### src/rtl/machine_timer.sv
// Machine timer: prescaled 64-bit mtime, mtimecmp, one-shot/periodic MTIP.
// Define MACHINE_TIMER_SNAPSHOT_EN to latch mtime[63:32] on a low-word read.
module machine_timer #(
  parameter logic [11:0] BASE_ADDRESS   = 12'h7C0,
  parameter int          PRESCALE_WIDTH = 8
) (
  input  logic        clk,
  input  logic        rst,
  input  logic        csrWriteEnable,
  input  logic        csrReadEnable,
  input  logic [11:0] csrAddress,
  input  logic [31:0] csrWriteData,
  output logic [31:0] csrReadData,
  output logic        requestOutput,
  output logic        isMachineTimerInterrupt
);

  localparam int PW = PRESCALE_WIDTH;

  logic [11:0]   off;
  logic          hit;
  logic          wr_ctrl, wr_lo, wr_hi;
  logic          wr_clo, wr_chi;
  logic          tick, ge, wrap;

  logic          en_q, en_d;
  logic          per_q, per_d;
  logic          ie_q, ie_d;
  logic          pend_q, pend_d;
  logic [PW-1:0] pre_q, pre_d;
  logic [PW-1:0] cnt_q, cnt_d;
  logic [63:0]   mtime_q, mtime_d;
  logic [63:0]   cmp_q, cmp_d;
  logic          ge_q, ge_d;
  logic          irq_q, irq_d;
  logic [31:0]   hi_rd;
  logic [31:0]   ctrl_rd;
  logic          unused_wd;

  assign off = csrAddress - BASE_ADDRESS;
  assign hit = (csrAddress >= BASE_ADDRESS) && (off <= 12'd4);

  assign wr_ctrl = csrWriteEnable && hit && (off == 12'd0);
  assign wr_lo   = csrWriteEnable && hit && (off == 12'd1);
  assign wr_hi   = csrWriteEnable && hit && (off == 12'd2);
  assign wr_clo  = csrWriteEnable && hit && (off == 12'd3);
  assign wr_chi  = csrWriteEnable && hit && (off == 12'd4);

  assign unused_wd = ^{csrWriteData[30:8+PW], csrWriteData[7:3]};

`ifdef MACHINE_TIMER_SNAPSHOT_EN
  logic [31:0] snap_q, snap_d;

  always_comb begin
    snap_d = snap_q;
    if (csrReadEnable && hit && (off == 12'd1))
      snap_d = mtime_q[63:32];
  end

  always_ff @(posedge clk) begin
    if (rst) snap_q <= '0;
    else     snap_q <= snap_d;
  end

  assign hi_rd = snap_q;
`else
  assign hi_rd = mtime_q[63:32];
`endif

  always_comb begin
    en_d    = en_q;
    per_d   = per_q;
    ie_d    = ie_q;
    pre_d   = pre_q;
    cmp_d   = cmp_q;
    mtime_d = mtime_q;
    tick    = en_q && (cnt_q == pre_q);
    ge      = mtime_q >= cmp_q;
    wrap    = tick && per_q && ge && !wr_lo && !wr_hi;

    if (!en_q || tick) cnt_d = '0;
    else               cnt_d = cnt_q + 1'b1;

    if (wr_ctrl) begin
      en_d  = csrWriteData[0];
      per_d = csrWriteData[1];
      ie_d  = csrWriteData[2];
      pre_d = csrWriteData[8 +: PW];
      cnt_d = '0;
    end

    // A software write to either mtime half overrides the tick.
    if (wr_lo)      mtime_d[31:0]  = csrWriteData;
    else if (wr_hi) mtime_d[63:32] = csrWriteData;
    else if (tick)  mtime_d = wrap ? 64'd0 : mtime_q + 64'd1;

    if (wr_clo) cmp_d[31:0]  = csrWriteData;
    if (wr_chi) cmp_d[63:32] = csrWriteData;

    if (wrap)                            pend_d = 1'b1;
    else if (wr_ctrl && csrWriteData[31]) pend_d = 1'b0;
    else                                 pend_d = pend_q;

    ge_d  = ge;
    irq_d = ie_q && (per_q ? pend_q : ge_q);
  end

  always_ff @(posedge clk) begin
    if (rst) begin
      en_q    <= 1'b0;
      per_q   <= 1'b0;
      ie_q    <= 1'b0;
      pend_q  <= 1'b0;
      pre_q   <= '0;
      cnt_q   <= '0;
      mtime_q <= '0;
      cmp_q   <= '1;
      ge_q    <= 1'b0;
      irq_q   <= 1'b0;
    end else begin
      en_q    <= en_d;
      per_q   <= per_d;
      ie_q    <= ie_d;
      pend_q  <= pend_d;
      pre_q   <= pre_d;
      cnt_q   <= cnt_d;
      mtime_q <= mtime_d;
      cmp_q   <= cmp_d;
      ge_q    <= ge_d;
      irq_q   <= irq_d;
    end
  end

  assign ctrl_rd = {pend_q, {(23-PW){1'b0}}, pre_q,
                    5'b0, ie_q, per_q, en_q};

  always_comb begin
    csrReadData = '0;
    if (requestOutput) begin
      unique case (1'b1)
        off == 12'd0: csrReadData = ctrl_rd;
        off == 12'd1: csrReadData = mtime_q[31:0];
        off == 12'd2: csrReadData = hi_rd;
        off == 12'd3: csrReadData = cmp_q[31:0];
        off == 12'd4: csrReadData = cmp_q[63:32];
        default:      csrReadData = '0;
      endcase
    end
  end

  assign requestOutput           = csrReadEnable && hit;
  assign isMachineTimerInterrupt = irq_q;

endmodule

### config.mk
export PLATFORM = asap7
export DESIGN_NAME = machine_timer
export DESIGN_NICKNAME = d
export VERILOG_FILES = /design/src/rtl/machine_timer.sv
export SDC_FILE = /design/constraint.sdc
export NUM_CORES = 1
export LEC_CHECK = 0
export BUFFER_PORTS_ARGS = -buffer_cell BUFx2_ASAP7_75t_R
export CAP_MARGIN = 40
export CORE_ASPECT_RATIO = 0.9
export CORE_MARGIN = 2
export CORE_UTILIZATION = 55
export CORNER = BC
export DETAILED_ROUTE_END_ITERATION = 10
export GPL_ROUTABILITY_DRIVEN = 0
export PLACE_DENSITY = 0.75
export SLEW_MARGIN = 25
export SYNTH_ARGS = -nofsm -noshare
export SYNTH_HDL_FRONTEND = slang
export SYNTH_SLANG_ARGS = --single-unit
export TNS_END_PERCENT = 100
### constraint.sdc
# times in ps, capacitances in fF
create_clock -name clk -period 785 [get_ports clk]
set_clock_uncertainty 5 [all_clocks]
set_input_delay 157 -clock clk [delete_from_list [all_inputs] [get_ports clk]]
set_output_delay 157 -clock clk [all_outputs]
set_load 5 [all_outputs]
* Yosys cells after proc, flatten, opt, wreduce, memory -nomap -nowiden
Index checks and enable logic that the tools add are counted.
Operators by class: add/subtract/negate cells 3, $lt $le $gt $ge 3, equality and inequality tests 6, muxes and demuxes 10, bitwise logic cells 1, reduce and logical (&&, ||, !) cells 26
Operators with widths (count):
- 32-bit case mux with 5 select lines | 1
- 32-bit two-way mux | 4
- 64-bit two-way mux | 2
- 64-bit by 1-bit adder with 64-bit output (second input constant) | 1
- 64-bit >= comparator | 1
- 12-bit by 2-bit equality test with 1-bit output (second input constant) | 2
- 1-bit logical AND | 15
- 12-bit by 1-bit equality test with 1-bit output (second input constant) | 1
- 12-bit by 3-bit equality test with 1-bit output (second input constant) | 1
- 12-bit by 11-bit >= comparator with 1-bit output (second input constant) | 1
- 12-bit by 3-bit less-or-equal comparator with 1-bit output (second input constant) | 1
- 12-bit zero test | 1
- 12-bit by 11-bit subtractor with 12-bit output (second input constant) | 1
- 8-bit by 1-bit adder with 8-bit output (second input constant) | 1
- 8-bit equality test | 1
- 2-bit nonzero test | 3
- 2-bit AND reduction | 2
- 1-bit zero test | 3
- 1-bit two-way mux | 3
- 3-bit OR reduction | 1
- 2-bit inequality test (second input constant) | 1
- 1-bit logical OR | 1
- 1-bit inverter | 1
Word-level totals: bits in registers 150, bits of input ports 48, output and inout bits 34, logic and storage cells 61

* Longest topological paths before layout
Gate-level depths: netlist of the first run.
word-level depth 12, gate-level depth with buffers 12, mapped depth without buffers 9

* Least setup slack after synthesis of the first run
OpenSTA, ideal clock, no wires.
path type input to output, start point input port csrAddress[8], end point output port csrReadData[11], arrival 363.4 ps, data required time 623.0 ps, slack 259.6 ps, cell stages on the path 10, path buffers 3, cell sequence AND4x1 > INVx1 > OR3x1 > OR2x2 > OR3x1 > BUFx2 > BUFx2 > BUFx2 > OA22x2 > AOI21x1
Between the ends: word-level cells in the longest chain between the ends 5, elaborated cells between the ends (all ways) 12, those cells by class add/sub (1); order compare (2); eq/ne (4); mux (2); reduce/logical (3)
Ends and longest elaborated chain:
- from (decl) | line 11 | input logic [11:0] csrAddress,
- 12-bit by 11-bit subtractor with 12-bit output | line 40 | assign off = csrAddress - BASE_ADDRESS;
- 12-bit by 3-bit less-or-equal comparator with 1-bit output | line 41 | assign hit = (csrAddress >= BASE_ADDRESS) && (off <= 12'd4);
- 1-bit logical AND | line 41
- 1-bit logical AND | line 151 | assign requestOutput = csrReadEnable && hit;
- 32-bit two-way mux * | line 139 | if (requestOutput) begin
- to (decl) | line 13 | output logic [31:0] csrReadData,
Every way passes the cells marked *; elsewhere a longest branch is shown, timed or not.

* Worst setup path after layout of the first run
start point input port csrAddress[8], end point output port csrReadData[17]
Same word-level chain as after synthesis.

==> metrics list, run 1 <==
* Sum of net half-perimeters after detailed placement: about 2.8 mm
- Die area: around 440 µm²
- The number of different library cells used by synthesis comes to 39.
- Once the floorplan was initialized, standard cells occupied 56.2% of the core.
- Startpoint of the worst setup timing path: csrAddress[8]
- For the worst setup path, the data arrival time is 466 ps.
* Fraction of the yosys area taken by sequential cells: 27.3%
* Height of the chip: 20.2 µm
- Crit share post-route: 80.0%
- The worst hold path belongs to the class flop to flop.
- Final Max Slew Viols: 0
* FILL cells: 1492
- Data on the critical path is required at its endpoint by between 600 and 700 ps.
* P per Cell Area: 3760 nW/µm²
- Traced cell by cell, the critical path runs through BUFx2, AND4x1, INVx1, OR3x1, OR4x1, BUFx3, AO21x1, BUFx3, NOR2x1, BUFx2.
* Placeable core region: between 200 and 300 µm²
* Commonest cells in the netlist: 176 x AO21x1_ASAP7_75t_R, 161 x NAND2x1_ASAP7_75t_R, 150 x DFFHQNx1_ASAP7_75t_R
- Dividing the synthesized area by the synthesized cell count gives 0.119 µm².
- Total area of sequential cells: 43.7 µm²
- STA classifies the critical path endpoint as an output pin.
- TritonCTS built the clock tree.
- The worst setup path is launched from an input port.
* Share of layout cells above drive strength 1: around 33%
- Crit path max-delay family: buffers and inverters
- Number of placed cells counting well taps: ~1400
* CTS buffer count: 17
- After detailed routing, the wire length on M2 is 1.50 mm.
- In the routed layout, each cell is associated on average with a via count of 8.87.
* Vias: 13000
* Global-route wire length before repair: 6.11 mm
- Row generation in the floorplan step produced between 50 and 60 rows.
- Once the clock tree was built, the setup fixing pass inserted 0 buffers.
* Critical-path top delay cell: AO21x1_ASAP7_75t_R
- M4 wire len: roughly 530 µm
- In this run, post-CTS hold repair placed 0 buffers.
* Worst reg2reg path startpoint: mtime_q[0]
- Final worst path period need: 628 ps
- Standby leakage power: 120 nW
- The cell area that synthesis handed to floorplanning was roughly 160 µm².
- I/O pin cnt: 82
- During placement, the flow inserted port buffers numbering 81.
- Total Routing Usage GR: 10.7%
- The startpoint identified for the worst hold timing path is cnt_q[6].
- After synthesis, the cell types taking the most area are DFFHQNx1_ASAP7_75t_R 27%, AO21x1_ASAP7_75t_R 9.6%, NAND2x1_ASAP7_75t_R 8.8%, OA211x2_ASAP7_75t_R 6.1%, BUFx2_ASAP7_75t_R 5.7%.
* Maximum root-to-sink buffer count: 2
- Synthesis inferred 150 register bits.
- Critical path type: input port to output pin
- Final layout net count: around 1400
* Number of global-route vias before repair: approximately 11000
- After global routing the overflow that remains totals 0.
- Cell with the most instances after synthesis: AO21x1_ASAP7_75t_R
* Final design utilization: slightly below 60%
- Across the VDD grid, the largest voltage drop is 1650 µV.
* Largest stage delay on the critical path: 71 ps
- Number of endpoints with negative hold slack in the final report: 0
- Clock-pin slew was measured on the worst setup and hold paths at around 12 ps.
* Per-cell routed wire length: roughly 2.7 µm
- For this run, the number of Yosys warnings is 1.
* Max-slew headroom at the worst pin: a little under half
* Die Span X: 22.0 µm
- The highest layer touched by signal routing is M5.
- Syn nets: approximately 1400
* TritonCTS Sinks: 150
* Worst Hold Slack: 44.2 ps
- Setup repair after global routing left no endpoint under its margin.
- Async set-reset flop share out of synthesis: 0%
- In the final layout, the multi-input gates occupy roughly 100 µm².
- Once detail routing completed, the nets flagged for antenna violations numbered 0.
* Number of buffers and inverters on the critical path: 5
- Fraction of synthesized cell area taken by the top area cell type: 27.3%
- After routing, the total negative slack on setup checks comes to 0 ps.
- Largest net degree at the start of global routing: 74
- Final Instance Count excl. Fillers: about 1500
- The tree is rooted in a BUFx4_ASAP7_75t_R.
* Result of the run: completed
- The number of antenna diodes in the final layout is 0.
* Max-capacitance violation count: 0
* Source-to-sink clock delay at the later pin of the worst-skew pair: 65 ps
- Relative to the synthesized area, the layout overhead comes to 5.45%.
- Setup violations remaining at the end of the flow were counted as 0.
* Top fanout value on the critical path: 43
* Biggest area consumer among synthesized cells: DFFHQNx1_ASAP7_75t_R
- At the pin with the least slew margin, the transition time is 168 ps.
* Count of routing violations after the opening detailed-route iteration: roughly 340
- PnR Total Power: 0.634 mW
* Highest attainable clock frequency: ~1600 MHz
* Remaining DRCs: 0
* Synth Flop Type: DFFHQNx1_ASAP7_75t_R
- Routed wire length on M3: 1.91 mm
* CTS-repair resized insts: 0
* CTS H-tree lvls: 4
- Wire length after detailed routing: just over 4 mm
* Mapped Cells: approximately 1300
- The first TritonRoute pass finished after 6 iterations.
-- stage by stage --
stage	area, µm²	setup slack [ps]
after global placement	161	165
after CTS	168	161
after global routing	169	148
after floorplan	160	260
final	169	157
after detailed placement	162	161
-- cell type report --
type / count / share of cell area (%)
flip-flops and latches: 150 / 25.9
clock buffers: 25 / 3.21
clock inverters: 6 / 0.337
multi-input cells: 975 / 60.9
inverters: 91 / 2.36
repair buffers: 100 / 5.25
well taps: 118 / 2.04
-- flip-flops by register name (all words and copies together), names as in the netlist --
name                     count
en_q                         1
isMachineTimerInterrupt      1
ie_q                         1
pre_q                        8
mtime_q                     64
cnt_q                        8
per_q                        1
cmp_q                       64
pend_q                       1
ge_q                         1
-- power breakdown --
part / leakage (nW) / internal (mW) / switching, mW
Clock: 5.65 / 0.200 / 0.126
Combinational: 92.3 / 0.00545 / 0.0141
Sequential: 22.1 / 0.288 / 0.000149
-- worst paths after layout --
kind / to / slack [ps] / cells after the start
setup reg to reg: mtime_q[59] / 391 / 9
setup / recovery: csrReadData[17] / 157 / 10
hold / removal: cnt_q[6] / 44 / 2
hold reg to reg: cnt_q[6] / 44 / 2
-- cell usage in the layout, fill, tap and decap left out, types with 5 or more instances in the layout --
| master | netlist | final |
|---|---|---|
| AO21x1_ASAP7_75t_R | 176 | 175 |
| NAND2x1_ASAP7_75t_R | 161 | 161 |
| DFFHQNx1_ASAP7_75t_R | 150 | 150 |
| INVx1_ASAP7_75t_R | 91 | 91 |
| OR3x1_ASAP7_75t_R | 88 | 88 |
| OA211x2_ASAP7_75t_R | 84 | 84 |
| BUFx2_ASAP7_75t_R | 126 | 83 |
| OR2x2_ASAP7_75t_R | 57 | 57 |
| AND3x1_ASAP7_75t_R | 43 | 43 |
| AND4x1_ASAP7_75t_R | 42 | 42 |
| OA21x2_ASAP7_75t_R | 40 | 40 |
| XNOR2x2_ASAP7_75t_R | 38 | 38 |
| NOR2x1_ASAP7_75t_R | 37 | 37 |
| OA222x2_ASAP7_75t_R | 32 | 32 |
| XOR2x2_ASAP7_75t_R | 29 | 29 |
| OR4x1_ASAP7_75t_R | 26 | 26 |
| AOI21x1_ASAP7_75t_R | 22 | 22 |
| OA22x2_ASAP7_75t_R | 20 | 20 |
| BUFx10_ASAP7_75t_R | 0 | 19 |
| AO22x1_ASAP7_75t_R | 16 | 16 |
| OAI21x1_ASAP7_75t_R | 12 | 12 |
| BUFx3_ASAP7_75t_R | 1 | 10 |
| AOI22x1_ASAP7_75t_R | 7 | 7 |
| AND5x1_ASAP7_75t_R | 6 | 6 |
| OR5x1_ASAP7_75t_R | 6 | 6 |
| AND2x2_ASAP7_75t_R | 5 | 5 |
| AO221x1_ASAP7_75t_R | 5 | 5 |
| NOR3x1_ASAP7_75t_R | 5 | 5 |
-- tightest hold or removal path, delay by kind of cell, from the launching register on --
family           cells  cell delay, ps
DFF                  1              42
and+or+nand+nor      2              19
-- cells by family (layout without fill, tap and decap cells) --
family                   after synthesis  after routing  share of synthesized area, %
AO/OA/AOI/OAI                        428            428                          30.0
XOR/XNOR                              67             67                          6.72
adder cells (fa/ha/maj)                2              2                         0.164
buffers and inverters                220            222                          8.47
flip-flops                           150            150                          27.3
AND/OR/NAND/NOR                      478            478                          27.3
-- routing by layer --
metal	vias to the layer above	track usage, %
M5	0	2.14
M2	7110	26.0
M1	4802	-
M4	95	2.85
M6	0	0
M3	982	20.7
M7	-	0
(Power assumes the default switching activity.)
==> run 2, diff against run 1 <==
Settings changed: ABC_AREA set to 1.
Clock period 785 ps to 610 ps, I/O delays scaled along.
==> run 2 against run 1 <==
  * Utilization up 0.051 points
  * Clock-buffer cell count up 2
  * Setup slack worse by 53 ps
  * Via count up 9.7%
  * Critical path depth up 1
  * Synthesized area up 16%
  * Register-to-register slack worse by 110 ps
  * Design area up 15%
  * Clock power up 36%
  * Critical path type unchanged
  * Highest routed layer unchanged
==> metrics list, run 2 <==
- The run finished with clean final reports.
- Fraction of the yosys area taken by sequential cells: 23.6% (-3.8 points)
- Ranked by instance count, the synthesized netlist is headed by 225 x INVx1_ASAP7_75t_R, 176 x AO21x1_ASAP7_75t_R, 150 x DFFHQNx1_ASAP7_75t_R.
- Synth Flop Type: DFFHQNx1_ASAP7_75t_R
- Synthesis warning total: 1 (unchanged)
- The worst slack at placement was 104 ps (-56.8 ps).
- In this run the critical register-to-register path is captured at mtime_q[20].
- Transition time at the pin with the least slew margin: 233 ps (+64.5 ps)
- Number of global-route vias before repair: 12900 (+15%)
- Number of hold buffers added after cts: 0 (unchanged)
* Clock tree from TritonCTS: built
- The sum of negative setup slack was 0 ps (unchanged).
- Via-per-instance ratio: 7.96 (-10%)
* Crit share post-route: 83.0%
* Final layout net count: 1699 (+23%)
* CTS H-tree lvls: 4 (unchanged)
- Per-cell routed wire length: 2.59 µm (-5.8%)
* Largest net degree at the start of global routing: 65 (-12%)
- Wire length after detailed routing: 4.64 mm (+15%)
* Clock transition at the registers of the reported paths: 14 ps (about the same)
* Register bit total from synthesis: 150 (unchanged)
- Critical-path top delay cell: INVx1_ASAP7_75t_R
- The normalized max-slew margin is 27.3% (-20 points).
- Highest attainable clock frequency: between 1500 and 2000 MHz
* Syn Area/Cell: 0.114 µm² (-4.3%)
- The footprint of the flip-flops and latches came to 43.7 µm² (unchanged).
* Crit path arrival time: 379 ps (-87 ps)
* Final design utilization: 59.3% (about the same)
- The post-layout worst setup margin is 104 ps (-53.2 ps).
- Final worst path period need: 506 ps
- Async set-reset flop share out of synthesis: 0% (unchanged)
- The number of cells in the design after placement is 1758 (+23%).
* Number of endpoints with negative hold slack in the final report: 0 (unchanged)
* Instance count along the most critical hold path: 1 (-1)
- Worst min-delay path endpoint: cmp_q[5]
- Remaining antenna violation count after routing: 0 (unchanged)
* RSZ-0062 raised after global routing: false
* Largest stage delay on the critical path: 59 ps (-12 ps)
- I/O pin cnt: 82 (unchanged)
- The worst setup path is launched from an input port.
- Clock tree synthesis selected as its root buffer the cell BUFx4_ASAP7_75t_R.
* Vias: 14300 (+9.7%)
- The post-route cell area is 194 µm² (+15%).
* Maximum root-to-sink buffer count: 2 (unchanged)
- The startpoint identified for the worst hold timing path is cmp_q[5].
- Cell with the most instances after synthesis: INVx1_ASAP7_75t_R
* TritonCTS Sinks: 150 (unchanged)
- Worst reg2reg path startpoint: mtime_q[58]
* CTS-repair resized insts: 0 (unchanged)
* Share of layout cells above drive strength 1: 27.9% (-5.2 points)
- Global-route wire length before repair: 7.07 mm (+16%)
- The DRC violation total after the first TritonRoute iteration came to 247 (-28%).
- The placed instance area came to 188 µm² (+16%).
- Hold Path Class: flop to flop
- Total global routing overflow: 0 (unchanged)
* P per Cell Area: 4400 nW/µm² (+17%)
- VDD IR-drop max: 2960 µV (+80%)
* Number of buffers and inverters on the critical path: 5 (unchanged)
- Area Overhead vs Synth: 4.78%
* FILL cells: 1815 (+22%)
- The number of buffers added by the clock tree synthesis step was 17 (unchanged).
- The worst setup path is of the input port to output pin kind.
- The required time of the critical path was 483 ps (-140 ps).
* Leading cell type in the layout, fill and taps excluded: INVx1_ASAP7_75t_R
* Standby leakage power: 134 nW (+12%)
- The number of DRC violations after detailed routing is 0 (unchanged).
- Cell breakdown of the critical path: BUFx2, INVx1, AND3x4, NAND3x2, NOR2x1, NAND2x1, BUFx3, INVx1, AO22x1, OA21x2, BUFx2
- The net count of the mapped netlist was 1678 (+20%).
- Die area: 500 µm² (+13%)
* Die Span X: 23.4 µm (+6.3%)
- The antenna cell count was 0 (unchanged).
- Register-to-register setup slack: 286 ps (-105 ps)
* Total Routing Usage GR: 11.2% (+0.50 points)
- The max-capacitance violation count came to 0 (unchanged).
- The biggest fanout along the worst timing path is 21 (-51%).
* Mapped Cells: 1630 (+21%)
- The count of final max-slew check failures is 0 (unchanged).
- STA classifies the critical path endpoint as an output pin.
* Number of optimization iterations in the first detailed-route pass: 4 (-2)
- Library cells used by synthesis: 40 (+2.6%)
* Final Instance Count excl. Fillers: 1790 (+22%)
* Endpoints failing setup: 0 (unchanged)
* Crit path max-delay family: buffers and inverters
- The area fraction of the dominant cell type after synthesis came to 23.6% (-3.8 points).
- Sum of net half-perimeters after detailed placement: 3.42 mm (+21%)
- The area occupied by multi-input gates is 122 µm² (+19%).
* Number of cell instances on the worst register-to-register path: 12 (+3)
* Most frequent cells in the layout: 224 x INVx1_ASAP7_75t_R, 176 x AO21x1_ASAP7_75t_R, 150 x DFFHQNx1_ASAP7_75t_R, 148 x NOR2x1_ASAP7_75t_R, 140 x OA21x2_ASAP7_75t_R
* Floorplan row count: 63 (+6.8%)
* Combined area of all synthesized cells: 186 µm² (+16%)
* Height of the chip: 21.4 µm (+6.2%)
- The placeable core region was 328 µm² (+15%).
* Number of buffer cells added on primary ports: 81 (unchanged)
- Source-to-sink clock delay at the later pin of the worst-skew pair: 66 ps (about the same)
* Initial standard-cell utilization of the core: 56.6% (+0.41 points)
- The number of setup buffers added after CTS came to 0 (unchanged).
- Largest registers: cmp_q: 64 flops, mtime_q: 64 flops
- Top area cells in the synthesized netlist: DFFHQNx1_ASAP7_75t_R 24%, AO21x1_ASAP7_75t_R 8.3%, OA21x2_ASAP7_75t_R 7.7%, NOR2x1_ASAP7_75t_R 7.0%, AOI21x1_ASAP7_75t_R 6.9%
- The biggest area contributor in the post-synthesis netlist is DFFHQNx1_ASAP7_75t_R.
## run 2: cell types whose count changed after synthesis, moves of 85 or more
cell,before,now
OR3x1_ASAP7_75t_R,88,3
INVx1_ASAP7_75t_R,91,225
OA21x2_ASAP7_75t_R,40,140
OAI21x1_ASAP7_75t_R,12,99
NOR2x1_ASAP7_75t_R,37,148
AOI21x1_ASAP7_75t_R,22,109
## run 2: how the worst max path moves through the flow
stage | to | from | slack [ps] | depth (start not counted)
final | csrReadData[31] | csrAddress[11] | 104 | 11
after detailed placement | csrReadData[13] | csrAddress[11] | 104 | 11
after floorplan | csrReadData[15] | csrAddress[11] | 183 | 10
after global routing | csrReadData[15] | csrAddress[11] | 95 | 11
after CTS | csrReadData[12] | csrAddress[11] | 104 | 11
after global placement | csrReadData[15] | csrAddress[11] | 107 | 11
## run 2: per-layer routing
layer,routed length (µm),global-route usage (%),up-vias
M1,-,-,5401
M2,1670,26.0,7736
M3,2260,22.6,1011
M4,587,3.14,106
M5,118,2.18,0
M6,0,0,0
M7,0,0,-
## run 2: per-stage QoR
| stage | total power [mW] | hold WS (ps) |
|---|---|---|
| floorplan | 0.408 | 36.5 |
| global placement | 0.422 | 37.5 |
| detailed placement | 0.422 | 38.0 |
| CTS | 0.854 | 38.3 |
| global route | 0.868 | 39.2 |
| finish | 0.855 | 38.1 |
## run 2: kinds of logic (layout without fill, tap and decap cells)
family,Yosys count,in the layout,synth area share [%]
adders and majority gates,14,14,0.990
buffers and inverters,333,367,10.6
DFF,150,150,23.6
AOI/OAI and AO/OA,573,573,32.3
and+or+nand+nor,494,494,26.9
xor gates and xnor gates,66,66,5.72
## run 2: power by group
part	switching, mW	internal [mW]
clock network	0.164	0.280
logic	0.0246	0.0159
registers	0.0000917	0.370
## run 2: layout make-up
class                      instances  area share (%)
multi-input combinational       1147            62.9
sequential                       150            22.5
inverter                         237            5.46
timing repair buffer              98            4.01
clock buffer                      27            3.04
tap                              126            1.89
clock inverter                     5           0.240
## run 2: worst reg2reg max path, stage delays in order, from the launching register on
cell                  delay (ps)
DFFHQNx1_ASAP7_75t_R          53
XOR2x2_ASAP7_75t_R            33
NOR2x1_ASAP7_75t_R            12
NAND3x1_ASAP7_75t_R           14
NOR2x1_ASAP7_75t_R            16
INVx2_ASAP7_75t_R              9
NOR2x1_ASAP7_75t_R            12
NAND2x1_ASAP7_75t_R           15
AOI21x1_ASAP7_75t_R           10
OAI21x1_ASAP7_75t_R           53
BUFx3_ASAP7_75t_R             53
NAND2x1_ASAP7_75t_R           19
AOI21x1_ASAP7_75t_R           10
==> run 3, diff against run 2 <==
Clock period 610 ps to 470 ps, I/O delays scaled along.
==> run 3 against run 2 <==
  * Clock power increased by 29%
  * Utilization rose by 0.35 points
  * Sequential cell count unchanged
  * Sequential share of layout area decreased by 0.13 points
  * Global-route usage shrank 0.11 points
  * Critical endpoint is now csrReadData[17]
  * Largest cell class unchanged
  * Highest routed layer unchanged
  * Hold slack gained 0.67 ps
  * Die area is the same
  * Design area up 0.59%
  * Critical path depth shrank 3
  * Clock-buffer cell count decreased by 2
  * Non-clock buffer count is 5 higher
==> metrics list, run 3 (synthesized netlist as in run 2, its figures left out) <==
* CTS H-tree lvls: 4 (unchanged)
* Total global routing overflow: 0 (unchanged)
- Crit path arrival time: 324 ps (-55 ps)
- The leakage power came to 135 nW (+1.0%).
- M4 wire len: 543 µm (-7.5%)
* Post-Route Setup TNS: 0 ps (unchanged)
- The tree is rooted in a BUFx4_ASAP7_75t_R.
- Register-to-register setup slack: 172 ps (-115 ps)
- Leading cell type in the layout, fill and taps excluded: INVx1_ASAP7_75t_R
* TritonCTS Sinks: 150 (unchanged)
* Required time at the endpoint of the critical path: 371 ps (-112 ps)
* P per Cell Area: 5640 nW/µm² (+28%)
- Floorplan row count: 63 (unchanged)
* Area Overhead vs Synth: 5.40%
- Maximum root-to-sink buffer count: 2 (unchanged)
- Number of optimization iterations in the first detailed-route pass: 4 (unchanged)
- Worst Hold Slack: 38.8 ps (+0.666 ps)
- The number of setup buffers added after CTS was 0 (unchanged).
- Final Max Slew Viols: 0 (unchanged)
* Count of routing violations after the opening detailed-route iteration: 298 (+21%)
- I/O pin cnt: 82 (unchanged)
- RSZ-0062 raised after global routing: false
* Share of layout cells above drive strength 1: 28.1% (+0.17 points)
* Number of buffers and inverters on the critical path: 3 (-2)
- Instance count along the most critical hold path: 1 (unchanged)
- The worst setup path is captured at an output pin.
- The via count normalized by instance count is 7.99 (+0.30%).
- The critical path in this run is classified as input port to output pin.
- The number of cells in the design after placement came to 1762 (+0.23%).
- Highest attainable clock frequency: 2360 MHz
- Worst reg2reg path startpoint: mtime_q[3]
* Clock transition at the registers of the reported paths: 13 ps (about the same)
* Wire length on M2: 1.68 mm (+0.48%)
- Wire length after detailed routing: 4.61 mm (-0.63%)
* Number of hold buffers added after cts: 0 (unchanged)
- Height of the chip: 21.4 µm (unchanged)
- In this run the critical register-to-register path is captured at mtime_q[60].
- Number of global-route vias before repair: 12900 (-0.11%)
- Routed wire length on M3: 2.25 mm (-0.58%)
- Diodes inserted: 0 (unchanged)
- Top fanout value on the critical path: 33 (+57%)
* Die area: 500 µm² (unchanged)
- Transition time at the pin with the least slew margin: 152 ps (-81.2 ps)
- The insertion delay to the later sink of the worst-skew pair came to 66 ps (about the same).
- Traced cell by cell, the critical path runs through BUFx2, NOR2x2, AND3x1, INVx2, NOR2x2, OA21x2, OA21x2, BUFx2.
- The first-pass GRT wire length came to 6.98 mm (-1.2%).
- Crit path max-delay family: compound AO/OA/AOI/OAI gates
- The initial standard-cell utilization of the core came to 56.6% (unchanged).
- The routed length per instance is 2.57 µm (-0.85%).
- Vias: 14300 (+0.52%)
- The post-layout worst setup margin came to 46.5 ps (-57.4 ps).
* Crit share post-route: 90.1%
- VDD IR-drop max: 4230 µV (+43%)
- The antenna violation net count after detailed routing came to 0 (unchanged).
- The number of DRC violations after detailed routing is 0 (unchanged).
* Final worst path period need: 423 ps
- CTS buffer count: 17 (unchanged)
* Hold Path Class: flop to flop
- The worst hold path begins at cmp_q[19].
- The largest net degree at the start of global routing came to 65 (unchanged).
- Final design utilization: 59.6% (+0.35 points)
* Max-slew headroom at the worst pin: 52.6% (+25 points)
- Critical-path top delay cell: OA21x2_ASAP7_75t_R
- The placed wire-length estimate was 3.41 mm (-0.20%).
- Number of cell instances on the worst register-to-register path: 13 (+1)
* Final layout net count: 1704 (+0.29%)
* Endpoints failing setup: 0 (unchanged)
* CTS-repair resized insts: 0 (unchanged)
- Worst min-delay path endpoint: cmp_q[19]
- Most frequent cells in the layout: 224 x INVx1_ASAP7_75t_R, 176 x AO21x1_ASAP7_75t_R, 150 x DFFHQNx1_ASAP7_75t_R, 148 x NOR2x1_ASAP7_75t_R, 140 x OA21x2_ASAP7_75t_R
- Max-capacitance violation count: 0 (unchanged)
* Largest registers: cmp_q: 64 flops, mtime_q: 64 flops
- The run finished with clean final reports.
- The delay contributed by the slowest stage of the critical path is 62 ps (+2 ps).
* Clock tree from TritonCTS: built
* Number of endpoints with negative hold slack in the final report: 0 (unchanged)
* Placeable core region: 328 µm² (unchanged)
- Number of buffer cells added on primary ports: 81 (unchanged)
- The overall track demand over capacity in global routing was 11.0% (-0.11 points).
- The post-layout instance count excluding filler cells came to 1794 (+0.22%).
- Worst slack at placement: 48.2 ps (-56.1 ps)
* Die Span X: 23.4 µm (unchanged)
* Launching element type of the critical path: input port
run 3: report_power, final:
group / switching [mW] / internal, mW
combinational: 0.0319 / 0.0206
clock: 0.212 / 0.358
sequential: 0.000120 / 0.480
run 3: metrics by stage:
stage / area [µm²] / total power [mW]
2_1_floorplan: 186 / 0.529
3_3_place_gp: 189 / 0.547
3_5_place_dp: 189 / 0.549
4_1_cts: 195 / 1.10
5_1_grt: 196 / 1.12
6_report: 196 / 1.10
run 3: layer usage:
metal / vias up / track usage, % / share of wire (%)
M1: 5410 / - / -
M2: 7845 / 25.8 / 36
M3: 952 / 22.3 / 49
M4: 121 / 2.79 / 12
M5: 0 / 2.57 / 3.0
M6: 0 / 0 / 0
M7: - / 0 / 0
run 3: area by class of cell:
cell class	count	area [µm²]
sequential	150	43.7
inverter	237	10.6
clock buffer	25	5.77
clock inverter	6	0.510
tap	126	3.67
timing repair buffer	103	9.05
multi-input combinational	1147	122
fill	1794	132
run 3: worst max path at each step:
stage               cells after the start               to            from  slack [ps]
floorplan                              10  csrReadData[15]  csrAddress[11]          99
global placement                        8  csrReadData[19]   csrAddress[0]          54
detailed placement                      8  csrReadData[16]   csrAddress[0]          48
CTS                                     8  csrReadData[16]   csrAddress[0]          48
global route                            8  csrReadData[17]   csrAddress[0]          37
finish                                  8  csrReadData[17]   csrAddress[0]          47
